**config.mk**
```make
export PLATFORM = asap7
export DESIGN_NAME = alu_instr_sequencer_flat
export DESIGN_NICKNAME = d
export VERILOG_FILES = /design/src/rtl/alu_instr_sequencer_if.sv /design/src/rtl/alu_instr_sequencer.sv /design/src/flat_wrapper.sv
export SDC_FILE = /design/constraint.sdc
export NUM_CORES = 1
export LEC_CHECK = 0
export BUFFER_PORTS_ARGS = -buffer_cell BUFx4_ASAP7_75t_R
export CORE_MARGIN = 1
export CORE_UTILIZATION = 30
export CORNER = BC
export CTS_CLUSTER_DIAMETER = 15
export CTS_CLUSTER_SIZE = 24
export DETAILED_ROUTE_END_ITERATION = 10
export SLEW_MARGIN = 20
export SYNTH_ARGS = -nofsm -noshare
export SYNTH_HDL_FRONTEND = slang
export SYNTH_SLANG_ARGS = --single-unit
```
**constraint.sdc**
```tcl
# times in ps, capacitances in fF
create_clock -name clock -period 420 [get_ports clock]
set_input_delay 84 -clock clock [delete_from_list [all_inputs] [get_ports clock]]
set_output_delay 84 -clock clock [all_outputs]
set_load 5 [all_outputs]
```
**src/rtl/alu_instr_sequencer_if.sv**
```systemverilog
// Control bundle between the hardwired sequencer and the Mini-SRC datapath.
//   master : sequencer side; takes start/stop/ir/mem_ready and drives every
//            bus-out, register-load, memory and ALU-opcode strobe.
//   slave  : datapath side; the mirror image of master.
interface alu_instr_sequencer_if #(
    parameter int unsigned NREGS = 16,
    parameter int unsigned OPW   = 5
);
    logic             start;
    logic             stop;
    logic [31:0]      ir;
    logic             mem_ready;

    logic             PCout, Zlowout, Zhighout, MDRout, HIout, LOout;
    logic             MARin, PCin, MDRin, IRin, Yin, Zlowin, Zhighin, HIin, LOin;
    logic             IncPC, Read;
    logic [NREGS-1:0] R0_15_out;
    logic [NREGS-1:0] R0_15_in;
    logic [OPW-1:0]   opcode;
    logic             halted;
    logic             illegal;

    modport master (
        input  start, stop, ir, mem_ready,
        output PCout, Zlowout, Zhighout, MDRout, HIout, LOout,
        output MARin, PCin, MDRin, IRin, Yin, Zlowin, Zhighin, HIin, LOin,
        output IncPC, Read, R0_15_out, R0_15_in, opcode, halted, illegal
    );

    modport slave (
        output start, stop, ir, mem_ready,
        input  PCout, Zlowout, Zhighout, MDRout, HIout, LOout,
        input  MARin, PCin, MDRin, IRin, Yin, Zlowin, Zhighin, HIin, LOin,
        input  IncPC, Read, R0_15_out, R0_15_in, opcode, halted, illegal
    );
endinterface

```
**src/rtl/alu_instr_sequencer.sv**
```systemverilog
// Hardwired control sequencer for the Mini-SRC datapath. Steps through
// fetch (T0..T2) and execute (T3..T6) for reg-reg ALU, MUL/DIV, NEG/NOT,
// NOP and HALT instructions, raising one state's worth of strobes per cycle.
//   clock : rising-edge clock
//   clear : asynchronous active-low reset, returns to IDLE with all strobes low
//   bus   : master modport of alu_instr_sequencer_if (inputs start, stop, ir,
//           mem_ready; outputs every datapath strobe, halted and illegal)
module alu_instr_sequencer #(
    parameter int unsigned NREGS = 16,
    parameter int unsigned OPW   = 5
) (
    input  logic                  clock,
    input  logic                  clear,
    alu_instr_sequencer_if.master bus
);

    typedef enum logic [3:0] {
        StIdle, StT0, StT1, StT2, StT3, StT4, StT5, StT6, StHalt
    } state_e;

    typedef enum logic [2:0] {
        ClsAlu, ClsMulDiv, ClsNegNot, ClsNop, ClsHalt, ClsIllegal
    } cls_e;

    state_e     state_q, state_d;
    cls_e       cls;
    logic [4:0] opc;
    logic [3:0] ra, rb, rc;
    logic       unused_ir;

    assign opc       = bus.ir[31:27];
    assign ra        = bus.ir[26:23];
    assign rb        = bus.ir[22:19];
    assign rc        = bus.ir[18:15];
    assign unused_ir = ^bus.ir[14:0];

    always_comb begin
        cls = ClsIllegal;
        case (opc)
            5'b00011, 5'b00100, 5'b00101, 5'b00110, 5'b00111,
            5'b01000, 5'b01001, 5'b01010, 5'b01011: cls = ClsAlu;
            5'b01111, 5'b10000:                     cls = ClsMulDiv;
            5'b10001, 5'b10010:                     cls = ClsNegNot;
            5'b11010:                               cls = ClsNop;
            5'b11011:                               cls = ClsHalt;
            default:                                cls = ClsIllegal;
        endcase
    end

    always_ff @(posedge clock or negedge clear) begin
        if (!clear) begin
            state_q <= StIdle;
        end else begin
            state_q <= state_d;
        end
    end

    always_comb begin
        state_d       = state_q;
        bus.PCout     = 1'b0;
        bus.Zlowout   = 1'b0;
        bus.Zhighout  = 1'b0;
        bus.MDRout    = 1'b0;
        bus.HIout     = 1'b0;
        bus.LOout     = 1'b0;
        bus.MARin     = 1'b0;
        bus.PCin      = 1'b0;
        bus.MDRin     = 1'b0;
        bus.IRin      = 1'b0;
        bus.Yin       = 1'b0;
        bus.Zlowin    = 1'b0;
        bus.Zhighin   = 1'b0;
        bus.HIin      = 1'b0;
        bus.LOin      = 1'b0;
        bus.IncPC     = 1'b0;
        bus.Read      = 1'b0;
        bus.R0_15_out = '0;
        bus.R0_15_in  = '0;
        bus.opcode    = '0;
        bus.halted    = 1'b0;
        bus.illegal   = 1'b0;

        unique case (state_q)
            StIdle: begin
                if (bus.start) state_d = StT0;
            end
            StT0: begin
                bus.PCout  = 1'b1;
                bus.MARin  = 1'b1;
                bus.IncPC  = 1'b1;
                bus.Zlowin = 1'b1;
                state_d    = StT1;
            end
            StT1: begin
                // Strobes stay up while waiting; reloading PC from Z is harmless.
                bus.Zlowout = 1'b1;
                bus.PCin    = 1'b1;
                bus.Read    = 1'b1;
                bus.MDRin   = 1'b1;
                if (bus.mem_ready) state_d = StT2;
            end
            StT2: begin
                bus.MDRout = 1'b1;
                bus.IRin   = 1'b1;
                case (cls)
                    ClsAlu, ClsMulDiv: state_d = StT3;
                    ClsNegNot:         state_d = StT4;
                    ClsHalt:           state_d = StHalt;
                    ClsIllegal: begin
                        bus.illegal = 1'b1;
                        state_d     = bus.stop ? StIdle : StT0;
                    end
                    default:           state_d = bus.stop ? StIdle : StT0;
                endcase
            end
            StT3: begin
                bus.Yin       = 1'b1;
                bus.R0_15_out = (cls == ClsMulDiv) ? (NREGS'(1) << ra) : (NREGS'(1) << rb);
                state_d       = StT4;
            end
            StT4: begin
                bus.Zlowin    = 1'b1;
                bus.opcode    = OPW'(opc);
                bus.Zhighin   = (cls == ClsMulDiv);
                bus.R0_15_out = (cls == ClsAlu) ? (NREGS'(1) << rc) : (NREGS'(1) << rb);
                state_d       = StT5;
            end
            StT5: begin
                bus.Zlowout = 1'b1;
                if (cls == ClsMulDiv) begin
                    bus.LOin = 1'b1;
                    state_d  = StT6;
                end else begin
                    bus.R0_15_in = NREGS'(1) << ra;
                    state_d      = bus.stop ? StIdle : StT0;
                end
            end
            StT6: begin
                bus.Zhighout = 1'b1;
                bus.HIin     = 1'b1;
                state_d      = bus.stop ? StIdle : StT0;
            end
            StHalt: begin
                bus.halted = 1'b1;
            end
            default: state_d = StIdle;
        endcase
    end

endmodule

```
**src/flat_wrapper.sv**
```systemverilog
// flat-port wrapper written by rule: the top's interface ports become plain ports
module alu_instr_sequencer_flat 
#(
    parameter int unsigned NREGS = 16,
    parameter int unsigned OPW   = 5
)
  (clock, clear, bus_start, bus_stop, bus_ir, bus_mem_ready, bus_PCout, bus_Zlowout, bus_Zhighout, bus_MDRout, bus_HIout, bus_LOout, bus_MARin, bus_PCin, bus_MDRin, bus_IRin, bus_Yin, bus_Zlowin, bus_Zhighin, bus_HIin, bus_LOin, bus_IncPC, bus_Read, bus_R0_15_out, bus_R0_15_in, bus_opcode, bus_halted, bus_illegal);
  alu_instr_sequencer_if #(.NREGS(NREGS), .OPW(OPW)) bus_i ();
  input  logic clock;
  input  logic clear;
  input wire logic [$bits(bus_i.start)-1:0] bus_start;
  input wire logic [$bits(bus_i.stop)-1:0] bus_stop;
  input wire logic [$bits(bus_i.ir)-1:0] bus_ir;
  input wire logic [$bits(bus_i.mem_ready)-1:0] bus_mem_ready;
  output wire logic [$bits(bus_i.PCout)-1:0] bus_PCout;
  output wire logic [$bits(bus_i.Zlowout)-1:0] bus_Zlowout;
  output wire logic [$bits(bus_i.Zhighout)-1:0] bus_Zhighout;
  output wire logic [$bits(bus_i.MDRout)-1:0] bus_MDRout;
  output wire logic [$bits(bus_i.HIout)-1:0] bus_HIout;
  output wire logic [$bits(bus_i.LOout)-1:0] bus_LOout;
  output wire logic [$bits(bus_i.MARin)-1:0] bus_MARin;
  output wire logic [$bits(bus_i.PCin)-1:0] bus_PCin;
  output wire logic [$bits(bus_i.MDRin)-1:0] bus_MDRin;
  output wire logic [$bits(bus_i.IRin)-1:0] bus_IRin;
  output wire logic [$bits(bus_i.Yin)-1:0] bus_Yin;
  output wire logic [$bits(bus_i.Zlowin)-1:0] bus_Zlowin;
  output wire logic [$bits(bus_i.Zhighin)-1:0] bus_Zhighin;
  output wire logic [$bits(bus_i.HIin)-1:0] bus_HIin;
  output wire logic [$bits(bus_i.LOin)-1:0] bus_LOin;
  output wire logic [$bits(bus_i.IncPC)-1:0] bus_IncPC;
  output wire logic [$bits(bus_i.Read)-1:0] bus_Read;
  output wire logic [$bits(bus_i.R0_15_out)-1:0] bus_R0_15_out;
  output wire logic [$bits(bus_i.R0_15_in)-1:0] bus_R0_15_in;
  output wire logic [$bits(bus_i.opcode)-1:0] bus_opcode;
  output wire logic [$bits(bus_i.halted)-1:0] bus_halted;
  output wire logic [$bits(bus_i.illegal)-1:0] bus_illegal;
  assign bus_i.start = bus_start;
  assign bus_i.stop = bus_stop;
  assign bus_i.ir = bus_ir;
  assign bus_i.mem_ready = bus_mem_ready;
  assign bus_PCout = bus_i.PCout;
  assign bus_Zlowout = bus_i.Zlowout;
  assign bus_Zhighout = bus_i.Zhighout;
  assign bus_MDRout = bus_i.MDRout;
  assign bus_HIout = bus_i.HIout;
  assign bus_LOout = bus_i.LOout;
  assign bus_MARin = bus_i.MARin;
  assign bus_PCin = bus_i.PCin;
  assign bus_MDRin = bus_i.MDRin;
  assign bus_IRin = bus_i.IRin;
  assign bus_Yin = bus_i.Yin;
  assign bus_Zlowin = bus_i.Zlowin;
  assign bus_Zhighin = bus_i.Zhighin;
  assign bus_HIin = bus_i.HIin;
  assign bus_LOin = bus_i.LOin;
  assign bus_IncPC = bus_i.IncPC;
  assign bus_Read = bus_i.Read;
  assign bus_R0_15_out = bus_i.R0_15_out;
  assign bus_R0_15_in = bus_i.R0_15_in;
  assign bus_opcode = bus_i.opcode;
  assign bus_halted = bus_i.halted;
  assign bus_illegal = bus_i.illegal;
  alu_instr_sequencer #(.NREGS(NREGS), .OPW(OPW)) u_core (.clock(clock), .clear(clear), .bus(bus_i));
endmodule
```
# [Word level (Yosys, flattened, before mapping)]
# Memories as Yosys holds them, arrays and structs flattened.
# Index checks and enable logic that the tools add are counted.
[word_totals] rom_bits=96 out_inout_bits=56 wordCells=51 input_bits=37 reg_bits=4 memories=1
[mem_list] memory="(no name shown)" depth=32 width=3 read_ports=1 rd_ports_with_merged_regs=0 write_ports=0 line_no="alu_instr_sequencer.sv:39" text="case (opc)"
[op_classes] muxes=25 bitwise=1 shifts=3 n_eq_ne=14 n_reduce_logical=6
[ops] operator="$mux W16" count=4
[ops] operator="$shl A1 B4 Y16 const A" count=3
[ops] operator="$pmux W4 S9" count=1
[ops] operator="$pmux W16 S2" count=1
[ops] operator="$eq A4 B3 Y1 const B" count=4
[ops] operator="$mux W1" count=14
[ops] operator="$mux W4" count=3
[ops] operator="$pmux W4 S3" count=1
[ops] operator="$eq A4 B2 Y1 const B" count=2
[ops] operator="$eq A3 B3 Y1 const B" count=2
[ops] operator="$reduce_or A2 Y1" count=3
[ops] operator="$mux W5" count=1
[ops] operator="$eq A4 B1 Y1 const B" count=1
[ops] operator="$eq A4 B4 Y1 const B" count=1
[ops] operator="$logic_not A4 Y1" count=1
[ops] operator="$ne A2 B2 Y1 const B" count=2
[ops] operator="$eq A3 B1 Y1 const B" count=1
[ops] operator="$eq A3 B2 Y1 const B" count=1
[ops] operator="$logic_not A3 Y1" count=1
[ops] operator="$reduce_and A3 Y1" count=1
[ops] operator="$not A1 Y1" count=1

# [Depth between registers and ports, before layout]
# Gate-level depths: netlist of run 1.
# An unclocked memory read counts as a cell.
[logic_depth] depth_word=5 mapped_depth=8

# [Least setup slack after synthesis of run 1]
# Ideal clock, no wire load.
[synth_path] path_kind="in2out" from="input port bus_ir[30]" to="output port bus_R0_15_out[10]" slack_ps=108.4 arrival_ps=227.6 path_stages=8 path_cell_list="BUFx6f INVx5 AND5x2 BUFx6f NOR2x2 BUFx6f AO21x1 AO32x1"
[synth_between] elab_chain_cells=4 word_cells_on_any_way=6
[synth_rtl] element="start: declaration" line_no="flat_wrapper.sv:13" text="input wire logic [$bits(bus_i.ir)-1:0] bus_ir;"
[synth_rtl] element="$mem_v2 Z32 W3 *"
[synth_rtl] element="$eq A3 B1 Y1 / $logic_not A3 Y1 (equally long branches)" line_no="alu_instr_sequencer.sv:118, alu_instr_sequencer.sv:125"
[synth_rtl] element="$mux W16, on equally long branches" line_no="alu_instr_sequencer.sv:118, alu_instr_sequencer.sv:125"
[synth_rtl] element="$pmux W16 S2 *" line_no="alu_instr_sequencer.sv:83" text="unique case (state_q)"
[synth_rtl] element="end: declaration" line_no="flat_wrapper.sv:32" text="output wire logic [$bits(bus_i.R0_15_out)-1:0] bus_R0_15_out;"
# Every way passes the cells marked *; elsewhere a longest branch is shown, timed or not.

# [Worst setup path after layout of run 1]
[layout_path] from="input port bus_ir[30]" to="output port bus_R0_15_out[13]"
# Same word-level chain as after synthesis.

==> impl_metrics.tcl, run 1 <==
set metrics [dict create \
    outcome "completed" \
    netlist.area_leader.share_pct 15.0 \
    clock_skew_ps 0.671 \
    dp_slack_ps 58.0 \
    die_area_sq_um 124 \
    period_needed_ps 364 \
    cts_root_buffer "BUFx2" \
    dieHeight_microns 11.1 \
    vdd_drop_max_v 0.00368 \
    setup_ws_ps 55.7 \
    slew_headroom_pct 75.0 \
    fillCellCount 482 \
    cts-resized-gates 0 \
    p_switching_uw 153 \
    seqPwrFrac_pct 12.8 \
    cts_hold_buf 0 \
    synthCells 255 \
    drive_above_1_share_pct 46.0 \
    antenna_cells 0 \
    post-place-cells 363 \
    cp.required_ps 336 \
    avgSynthCellArea_sq_um 0.0982 \
    r2r-end "u_core.state_q[0]$_DFFE_PN0P_" \
    row_count 33 \
    yosysSeqAreaShare_pct 6.05 \
    top_regs "u_core.state_q x4" \
    yosys_warnings 1 \
    grt_max_degree 25 \
    hp-class "input port to async pin" \
    ant_nets 0 \
    vias_per_cell 7.13 \
    r2r_cells 4 \
    drc 0 \
    arrival_ps 280 \
    synth-main-ff-cell "DFFASRHQNx1" \
    worstMarginPinSlew_ps 79.9 \
    start_util_pct 31.0 \
    power_density_nw_per_um2 8780 \
    portBuffers 75 \
    gr-usage-all-layers_pct 6.60 \
    power.total_uw 278 \
    vias 2611 \
    fin_setup_tns_ps 0 \
    drv_cap 0 \
    top_register "u_core.state_q" \
    r2r-start "u_core.state_q[2]$_DFFE_PN0P_" \
    finalMaxSlewViolations 0 \
    fmax_ghz 2.74 \
    cts.clk_slew.worst_paths_ps 7 \
    p_clk_share_pct 5.5 \
    synth_area_leaders "AO21x1, OA211x2, AND2x2" \
    timing_worst_setup_path_type "input port to output port" \
    synth.lib_cells_used.distinct 30 \
    rsz0062_at_grt "false" \
    syn-cell-area_sq_um 25.0 \
    place_hpwl_microns 558 \
    synth_top_cell_by_area "AO21x1" \
    ys_ff_latch 4 \
    place.gp.congestion 0.524 \
    dr.first_iter.drc_count 47 \
    die_x_microns 11.1 \
    yosysMostFrequentCell "AO21x1" \
    grt_pass1_wl_mm 1.10 \
    numCtsBuffers 3 \
    fin_crit_sh_pct 86.7 \
    coreArea_sq_um 80.8 \
    multi_input_comb_area_sq_um 19.0 \
    ff2ff_setup_slack_ps 230 \
    stdcell_count 366 \
    wl_microns 704 \
    first_pass_iters 4 \
    leakage_nw 22.3 \
    clk_latency_ps 25 \
    clock_path_buffers 2 \
    cts_setup_buffers 0 \
    endpoint_kind "output port" \
    setup_viol 0 \
    p_int_uw 125 \
    p_comb_share_pct 81.8 \
    htreeDepth 1 \
    cts_tree "done" \
    synth-async-reset-ratio_pct 100 \
    clock_sinks 4 \
    switching_share_pct 55.1 \
    cp-start-kind "input port" \
    finalHoldViolations 0 \
    seq_area_sq_um 1.52 \
    path_max_fanout 23 \
    finalNetCount 339 \
    boundaryPins 93 \
    largest_reg_flops 4 \
    grt-ovfl-total 0 \
    synthTopCellsByCount "AO21x1, BUFx2, AND2x2, AND3x1, OA211x2" \
    synthToLayoutAreaGrowth_pct 26.4 \
    grt_pass1_vias 2351 \
    wire_per_inst_microns 1.92 \
]
==> per-stage QoR <==
step,cell area (sq um),util (%),hold WS (ps)
after floorplan,25.2,-,59.5
after global placement,31.4,38.9,62.7
after detailed placement,31.4,38.9,63.4
after CTS,31.7,39.2,55.5
after global routing,31.7,39.2,54.5
final,31.7,39.2,55.5
==> final cells by class <==
class,count,share of cell area [%]
clock buffer,3,0.691
tie,6,0.829
timing repair buffer,76,24.4
tap,66,6.08
sequential,4,4.79
multi-input combinational,190,60.0
inverter,21,3.18
==> worst max-delay path by stage <==
stage	end	slack (ps)	start
after global routing	bus_R0_15_out[12]	49	bus_ir[30]
final	bus_R0_15_out[13]	56	bus_ir[30]
after detailed placement	bus_R0_15_out[12]	58	bus_ir[30]
after CTS	bus_R0_15_out[12]	57	bus_ir[30]
after floorplan	bus_R0_15_out[10]	108	bus_ir[30]
after global placement	bus_R0_15_out[13]	59	bus_ir[30]
==> cell usage in the layout (no fill, tap or decap) <==
cell type and instances:
BUFx4 75, AO21x1 43, AND2x2 25, AND3x1 21, OA211x2 20, INVx1 18, AND5x1 15, AND4x1 15
AO32x1 14, NOR2x1 11, NAND2x1 5, OA21x2 5, DFFASRHQNx1 4, TIEHIx1 4, AO32x2 3, BUFx2 3
INVx2 2, AOI21x1 2, OAI21x1 2, OR3x1 2, TIELOx1 2, INVx5 1, AND5x2 1, NOR2x2 1
OR5x1 1, AO221x1 1, OR4x1 1, OR2x2 1, AO22x1 1, BUFx3 1
==> power groups by stage <==
stage | Combinational [mW] | Sequential (mW) | Clock [mW]
3_5_place_dp | 0.228 | 0.0357 | 0
4_1_cts | 0.228 | 0.0355 | 0.0152
5_1_grt | 0.236 | 0.0365 | 0.0162
2_1_floorplan | 0.197 | 0.0251 | 0
6_report | 0.227 | 0.0355 | 0.0152
3_3_place_gp | 0.227 | 0.0358 | 0
==> logic make-up after synthesis <==
| kind of cell | synth area share (%) |
|---|---|
| flops | 6.05 |
| other cells | 0.349 |
| compound gates | 37.4 |
| simple gates | 38.4 |
| buf+inv | 17.8 |
==> critical path, stage by stage <==
cell and delay (ps):
BUFx4 23, INVx5 9, AND5x2 48, NOR2x2 38
AO21x1 25, AO32x2 25, BUFx4 22
==> metal layers <==
metal	vias to the layer above	wire [microns]	track usage (%)
M3	180	320	12.5
M4	43	69	1.70
M1	1042	-	-
M2	1346	280	15.9
M5	0	34	1.83
M6	0	0	0
M7	-	0	0
Note: power is estimated with default switching activity, not from simulation.
==> run 2, diff against run 1 <==
==> constraint.sdc (replaced) <==
# times in ps, capacitances in fF
create_clock -name clock -period 420 [get_ports clock]
set_input_delay 84 -clock clock [delete_from_list [all_inputs] [get_ports clock]]
set_output_delay 84 -clock clock [all_outputs]
set_load 10 [all_outputs]
==> run 2 against run 1 <==
Fmax down 1.3%. Count of clock-buffer cells in the layout is the same. Die area is the same. Clock power about the same. Hold slack improved by 0.11 ps. Core utilization unchanged. Sequential power is essentially flat. Clock skew about the same. Critical endpoint unchanged. Largest cell class unchanged.
==> impl_metrics.tcl, run 2 (synthesis gave the netlist of run 1 again) <==
set metrics [dict create \
    top_regs "u_core.state_q x4" \
    cts_hold_buf 0 \
    cts-resized-gates 0 \
    finalNetCount 339 \
    place_hpwl_microns 558 \
    drv_cap 0 \
    dp_slack_ps 53.5 \
    htreeDepth 1 \
    place.gp.congestion 0.528 \
    antenna_cells 0 \
    gr-usage-all-layers_pct 6.68 \
    most-common-layout-cells "BUFx4, AO21x1, AND2x2" \
    endpoint_kind "output port" \
    portBuffers 75 \
    cts_root_buffer "BUFx2" \
    largest_reg_flops 4 \
    cpMostUsedCell "BUFx4" \
    grt_pass1_vias 2353 \
    critPathSlowestCell "AND5x2" \
    wl_m2_microns 289 \
    cp_cell_sequence "BUFx4, INVx5, AND5x2, NOR2x2, AO21x1, AO32x2, BUFx4" \
    synthToLayoutAreaGrowth_pct 26.4 \
    start_util_pct 31.0 \
    setup_ws_ps 50.8 \
    wl_m4_microns 70 \
    die_area_sq_um 124 \
    top_register "u_core.state_q" \
    timing_worst_setup_path_type "input port to output port" \
    cts_setup_buffers 0 \
    outcome "completed" \
    fmax_ghz 2.71 \
    period_needed_ps 369 \
    hp-class "input port to async pin" \
    cpPeakStageDelay_ps 49 \
    cp-start-kind "input port" \
    power_density_nw_per_um2 10500 \
    clock_sinks 4 \
    first_pass_iters 3 \
    slew_headroom_pct 76.1 \
    fin_crit_sh_pct 87.9 \
    dr.first_iter.drc_count 59 \
    leakage_nw 22.3 \
    coreArea_sq_um 80.8 \
    clock_path_buffers 2 \
    fillCellCount 478 \
    finalMaxSlewViolations 0 \
    boundaryPins 93 \
    vias 2584 \
    ant_nets 0 \
    worstMarginPinSlew_ps 76.4 \
    wl_microns 702 \
    wire_per_inst_microns 1.92 \
    drc 0 \
    grt_max_degree 25 \
    cts.clk_slew.worst_paths_ps 7 \
    clock_skew_ps 0.710 \
    r2r_cells 4 \
    vias_per_cell 7.06 \
    cts_tree "done" \
    numCtsBuffers 3 \
    final_common_cell "BUFx4" \
    power.total_uw 331 \
    clk_latency_ps 25 \
    drive_above_1_share_pct 46.0 \
    cp.required_ps 336 \
    setup_viol 0 \
    vdd_drop_max_v 0.00668 \
    die_x_microns 11.1 \
    dieHeight_microns 11.1 \
    row_count 33 \
    rsz0062_at_grt "false" \
    grt_pass1_wl_mm 1.12 \
    m3_length_microns 312 \
    finalHoldViolations 0 \
    arrival_ps 285 \
    grt-ovfl-total 0 \
    fin_setup_tns_ps 0 \
    path_max_fanout 23 \
]
==> run 2: cell counts in the layout (fill, tap and decap cells not counted) <==
Identical to the previous run, type by type.
==> run 2: area by class of cell <==
| class | count | area [sq um] | share of cell area [%] |
|---|---|---|---|
| inverters | 21 | 1.01 | 3.18 |
| clock buffers | 3 | 0.219 | 0.691 |
| multi-input cells | 190 | 19.0 | 60.0 |
| tie cells | 6 | 0.262 | 0.829 |
| flip-flops and latches | 4 | 1.52 | 4.79 |
| repair buffers | 76 | 7.74 | 24.4 |
| well taps | 66 | 1.92 | 6.08 |
==> run 2: metrics by stage <==
step / hold slack [ps] / instance area, sq um / utilization, % / instances
global placement: 62.7 / 31.4 / 38.9 / 363
floorplan: 59.5 / 25.2 / - / 259
finish: 55.6 / 31.7 / 39.2 / 366
CTS: 55.7 / 31.7 / 39.2 / 366
detailed placement: 62.9 / 31.4 / 38.9 / 363
global route: 54.3 / 31.7 / 39.2 / 366
==> run 2: final timing paths <==
check,from,endpoint,slack [ps]
min,clear,u_core.state_q[2]$_DFFE_PN0P_,56
max in group asynchronous,clear,u_core.state_q[3]$_DFFE_PN0P_,354
max reg2reg,u_core.state_q[2]$_DFFE_PN0P_,u_core.state_q[0]$_DFFE_PN0P_,229
max,bus_ir[30],bus_R0_15_out[13],51
min in group clock,u_core.state_q[3]$_DFFE_PN0P_,u_core.state_q[2]$_DFFE_PN0P_,63
min reg2reg,u_core.state_q[3]$_DFFE_PN0P_,u_core.state_q[2]$_DFFE_PN0P_,63
==> run 2: worst max-delay path: cells and delay by family <==
kind | cells | cell delay, ps
buffers and inverters | 3 | 58
AOI/OAI and AO/OA | 2 | 50
and+or+nand+nor | 2 | 88
==> run 2: power breakdown <==
part	leakage, nW	switching, mW	internal [mW]
combinational	21.7	0.186	0.0945
clock	0.130	0.00574	0.00939
sequential	0.441	0.0139	0.0218
total	22.3	0.206	0.126
==> run 2: layer usage <==
layer	track usage (%)	up-vias	part of all wire, %
M7	0	-	0
M6	0	0	0
M5	1.56	0	4.1
M4	1.99	39	10
M3	12.4	169	44
M2	16.4	1334	41
M1	-	1042	-
==> run 3, diff against run 2 <==
--- a/config.mk
+++ b/config.mk
@@ -12,6 +12,7 @@
 export CTS_CLUSTER_DIAMETER = 15
 export CTS_CLUSTER_SIZE = 24
 export DETAILED_ROUTE_END_ITERATION = 10
+export PLACE_DENSITY = 0.57
 export SLEW_MARGIN = 20
 export SYNTH_ARGS = -nofsm -noshare
 export SYNTH_HDL_FRONTEND = slang
==> run 3 against run 2 <==
Routed wire length increased by 0.71%. Critical endpoint unchanged. Critical path type unchanged. Flip-flop and latch count stayed put. Sequential share of layout area did not move. Global-route usage about the same. Cell count did not move. Setup slack improved by 1.4 ps. First-iteration DRC count grew 46%. Critical path depth did not move. Highest routed layer unchanged. Die area stayed put. Via count increased by 1.5%. Largest power group unchanged. Sequential power shrank 1%.
==> impl_metrics.tcl, run 3 (synthesis gave the netlist of run 1 again) <==
set metrics [dict create \
    coreArea_sq_um 80.8 \
    boundaryPins 93 \
    vias_per_cell 7.17 \
    finalMaxSlewViolations 0 \
    clock_skew_ps 0.682 \
    setup_viol 0 \
    cts_hold_buf 0 \
    ant_nets 0 \
    cts_root_buffer "BUFx2" \
    path_max_fanout 23 \
    clock_path_buffers 2 \
    worstMarginPinSlew_ps 76.5 \
    htreeDepth 1 \
    wl_microns 707 \
    top_register "u_core.state_q" \
    cp.required_ps 336 \
    vias 2623 \
    die_x_microns 11.1 \
    fin_crit_sh_pct 87.6 \
    leakage_nw 22.3 \
    fmax_ghz 2.72 \
    grt-ovfl-total 0 \
    finalHoldViolations 0 \
    grt_pass1_vias 2327 \
    slew_headroom_pct 76.1 \
    drc 0 \
    numCtsBuffers 3 \
    start_util_pct 31.0 \
    final_common_cell "BUFx4" \
    cp-start-kind "input port" \
    hp-class "input port to async pin" \
    drv_cap 0 \
    vdd_drop_max_v 0.00521 \
    endpoint_kind "output port" \
    drive_above_1_share_pct 46.0 \
    fin_setup_tns_ps 0 \
    dieHeight_microns 11.1 \
    clk_latency_ps 25 \
    synthToLayoutAreaGrowth_pct 26.4 \
    fin_hold_ws_ps 55.6 \
    rsz0062_at_grt "false" \
    arrival_ps 284 \
    place.gp.congestion 0.535 \
    grt_pass1_wl_mm 1.12 \
    dr.first_iter.drc_count 86 \
    portBuffers 75 \
    gr-usage-all-layers_pct 6.64 \
    grt_max_degree 25 \
    cts.clk_slew.worst_paths_ps 7 \
    outcome "completed" \
    ff2ff_setup_slack_ps 230 \
    top_regs "u_core.state_q x4" \
    die_area_sq_um 124 \
    first_pass_iters 4 \
    place_hpwl_microns 561 \
    largest_reg_flops 4 \
    cts_tree "done" \
    worstSetupStartpoint "bus_ir[30]" \
    wire_per_inst_microns 1.93 \
    antenna_cells 0 \
    most-common-layout-cells "BUFx4, AO21x1, AND2x2" \
    period_needed_ps 368 \
    cts-resized-gates 0 \
    cts_setup_buffers 0 \
    clock_sinks 4 \
    power.total_uw 332 \
    final_util_pct 39.2 \
    row_count 33 \
    timing_worst_setup_path_type "input port to output port" \
    r2r-start "u_core.state_q[2]$_DFFE_PN0P_" \
    power_density_nw_per_um2 10500 \
    finalNetCount 339 \
]
==> run 3: cell counts in the layout (fill, tap and decap cells not counted) <==
No cell type changed its count.
==> run 3: critical path: stages <==
cell and delay, ps:
BUFx4 23, INVx5 9, AND5x2 49, NOR2x2 38, AO21x1 25, AO32x2 25, BUFx4 26
==> run 3: path summary, 6_finish.rpt <==
check,end,depth (start not counted)
worst max-delay path,bus_R0_15_out[13],7
worst min-delay path,u_core.state_q[2]$_DFFE_PN0P_,1
worst max register to register,u_core.state_q[0]$_DFFE_PN0P_,4
worst min register to register,u_core.state_q[2]$_DFFE_PN0P_,1
max in group asynchronous,u_core.state_q[0]$_DFFE_PN0P_,1
min in group clock,u_core.state_q[2]$_DFFE_PN0P_,1
==> run 3: where the power goes <==
| part | leakage [nW] | internal, mW | total [mW] | switching (mW) |
|---|---|---|---|---|
| Sequential | 0.441 | 0.0218 | 0.0354 | 0.0136 |
| Clock | 0.130 | 0.00939 | 0.0150 | 0.00562 |
| Combinational | 21.7 | 0.0945 | 0.281 | 0.187 |
==> run 3: metal layers <==
| metal | up-vias | wire [microns] | GRT usage (%) |
|---|---|---|---|
| M6 | 0 | 0 | 0 |
| M1 | 1042 | - | - |
| M2 | 1375 | 296 | 16.4 |
| M4 | 42 | 63 | 1.86 |
| M5 | 0 | 31 | 1.49 |
| M3 | 164 | 315 | 12.4 |
| M7 | - | 0 | 0 |
==> run 3: final cells by class <==
type	instances	area, sq um
Inverter	21	1.01
Sequential cell	4	1.52
Fill cell	460	49.2
Timing Repair Buffer	76	7.74
Tap cell	66	1.92
Tie cell	6	0.262
Clock buffer	3	0.219
Multi-Input combinational cell	190	19.0
==> run 3: metrics by stage <==
| step | setup WS [ps] | instances | cell area (sq um) |
|---|---|---|---|
| finish | 52.2 | 366 | 31.7 |
| global route | 45.6 | 366 | 31.7 |
| CTS | 53.3 | 366 | 31.7 |
| detailed placement | 53.9 | 363 | 31.4 |
| global placement | 54.4 | 363 | 31.4 |
| floorplan | 96.4 | 259 | 25.2 |
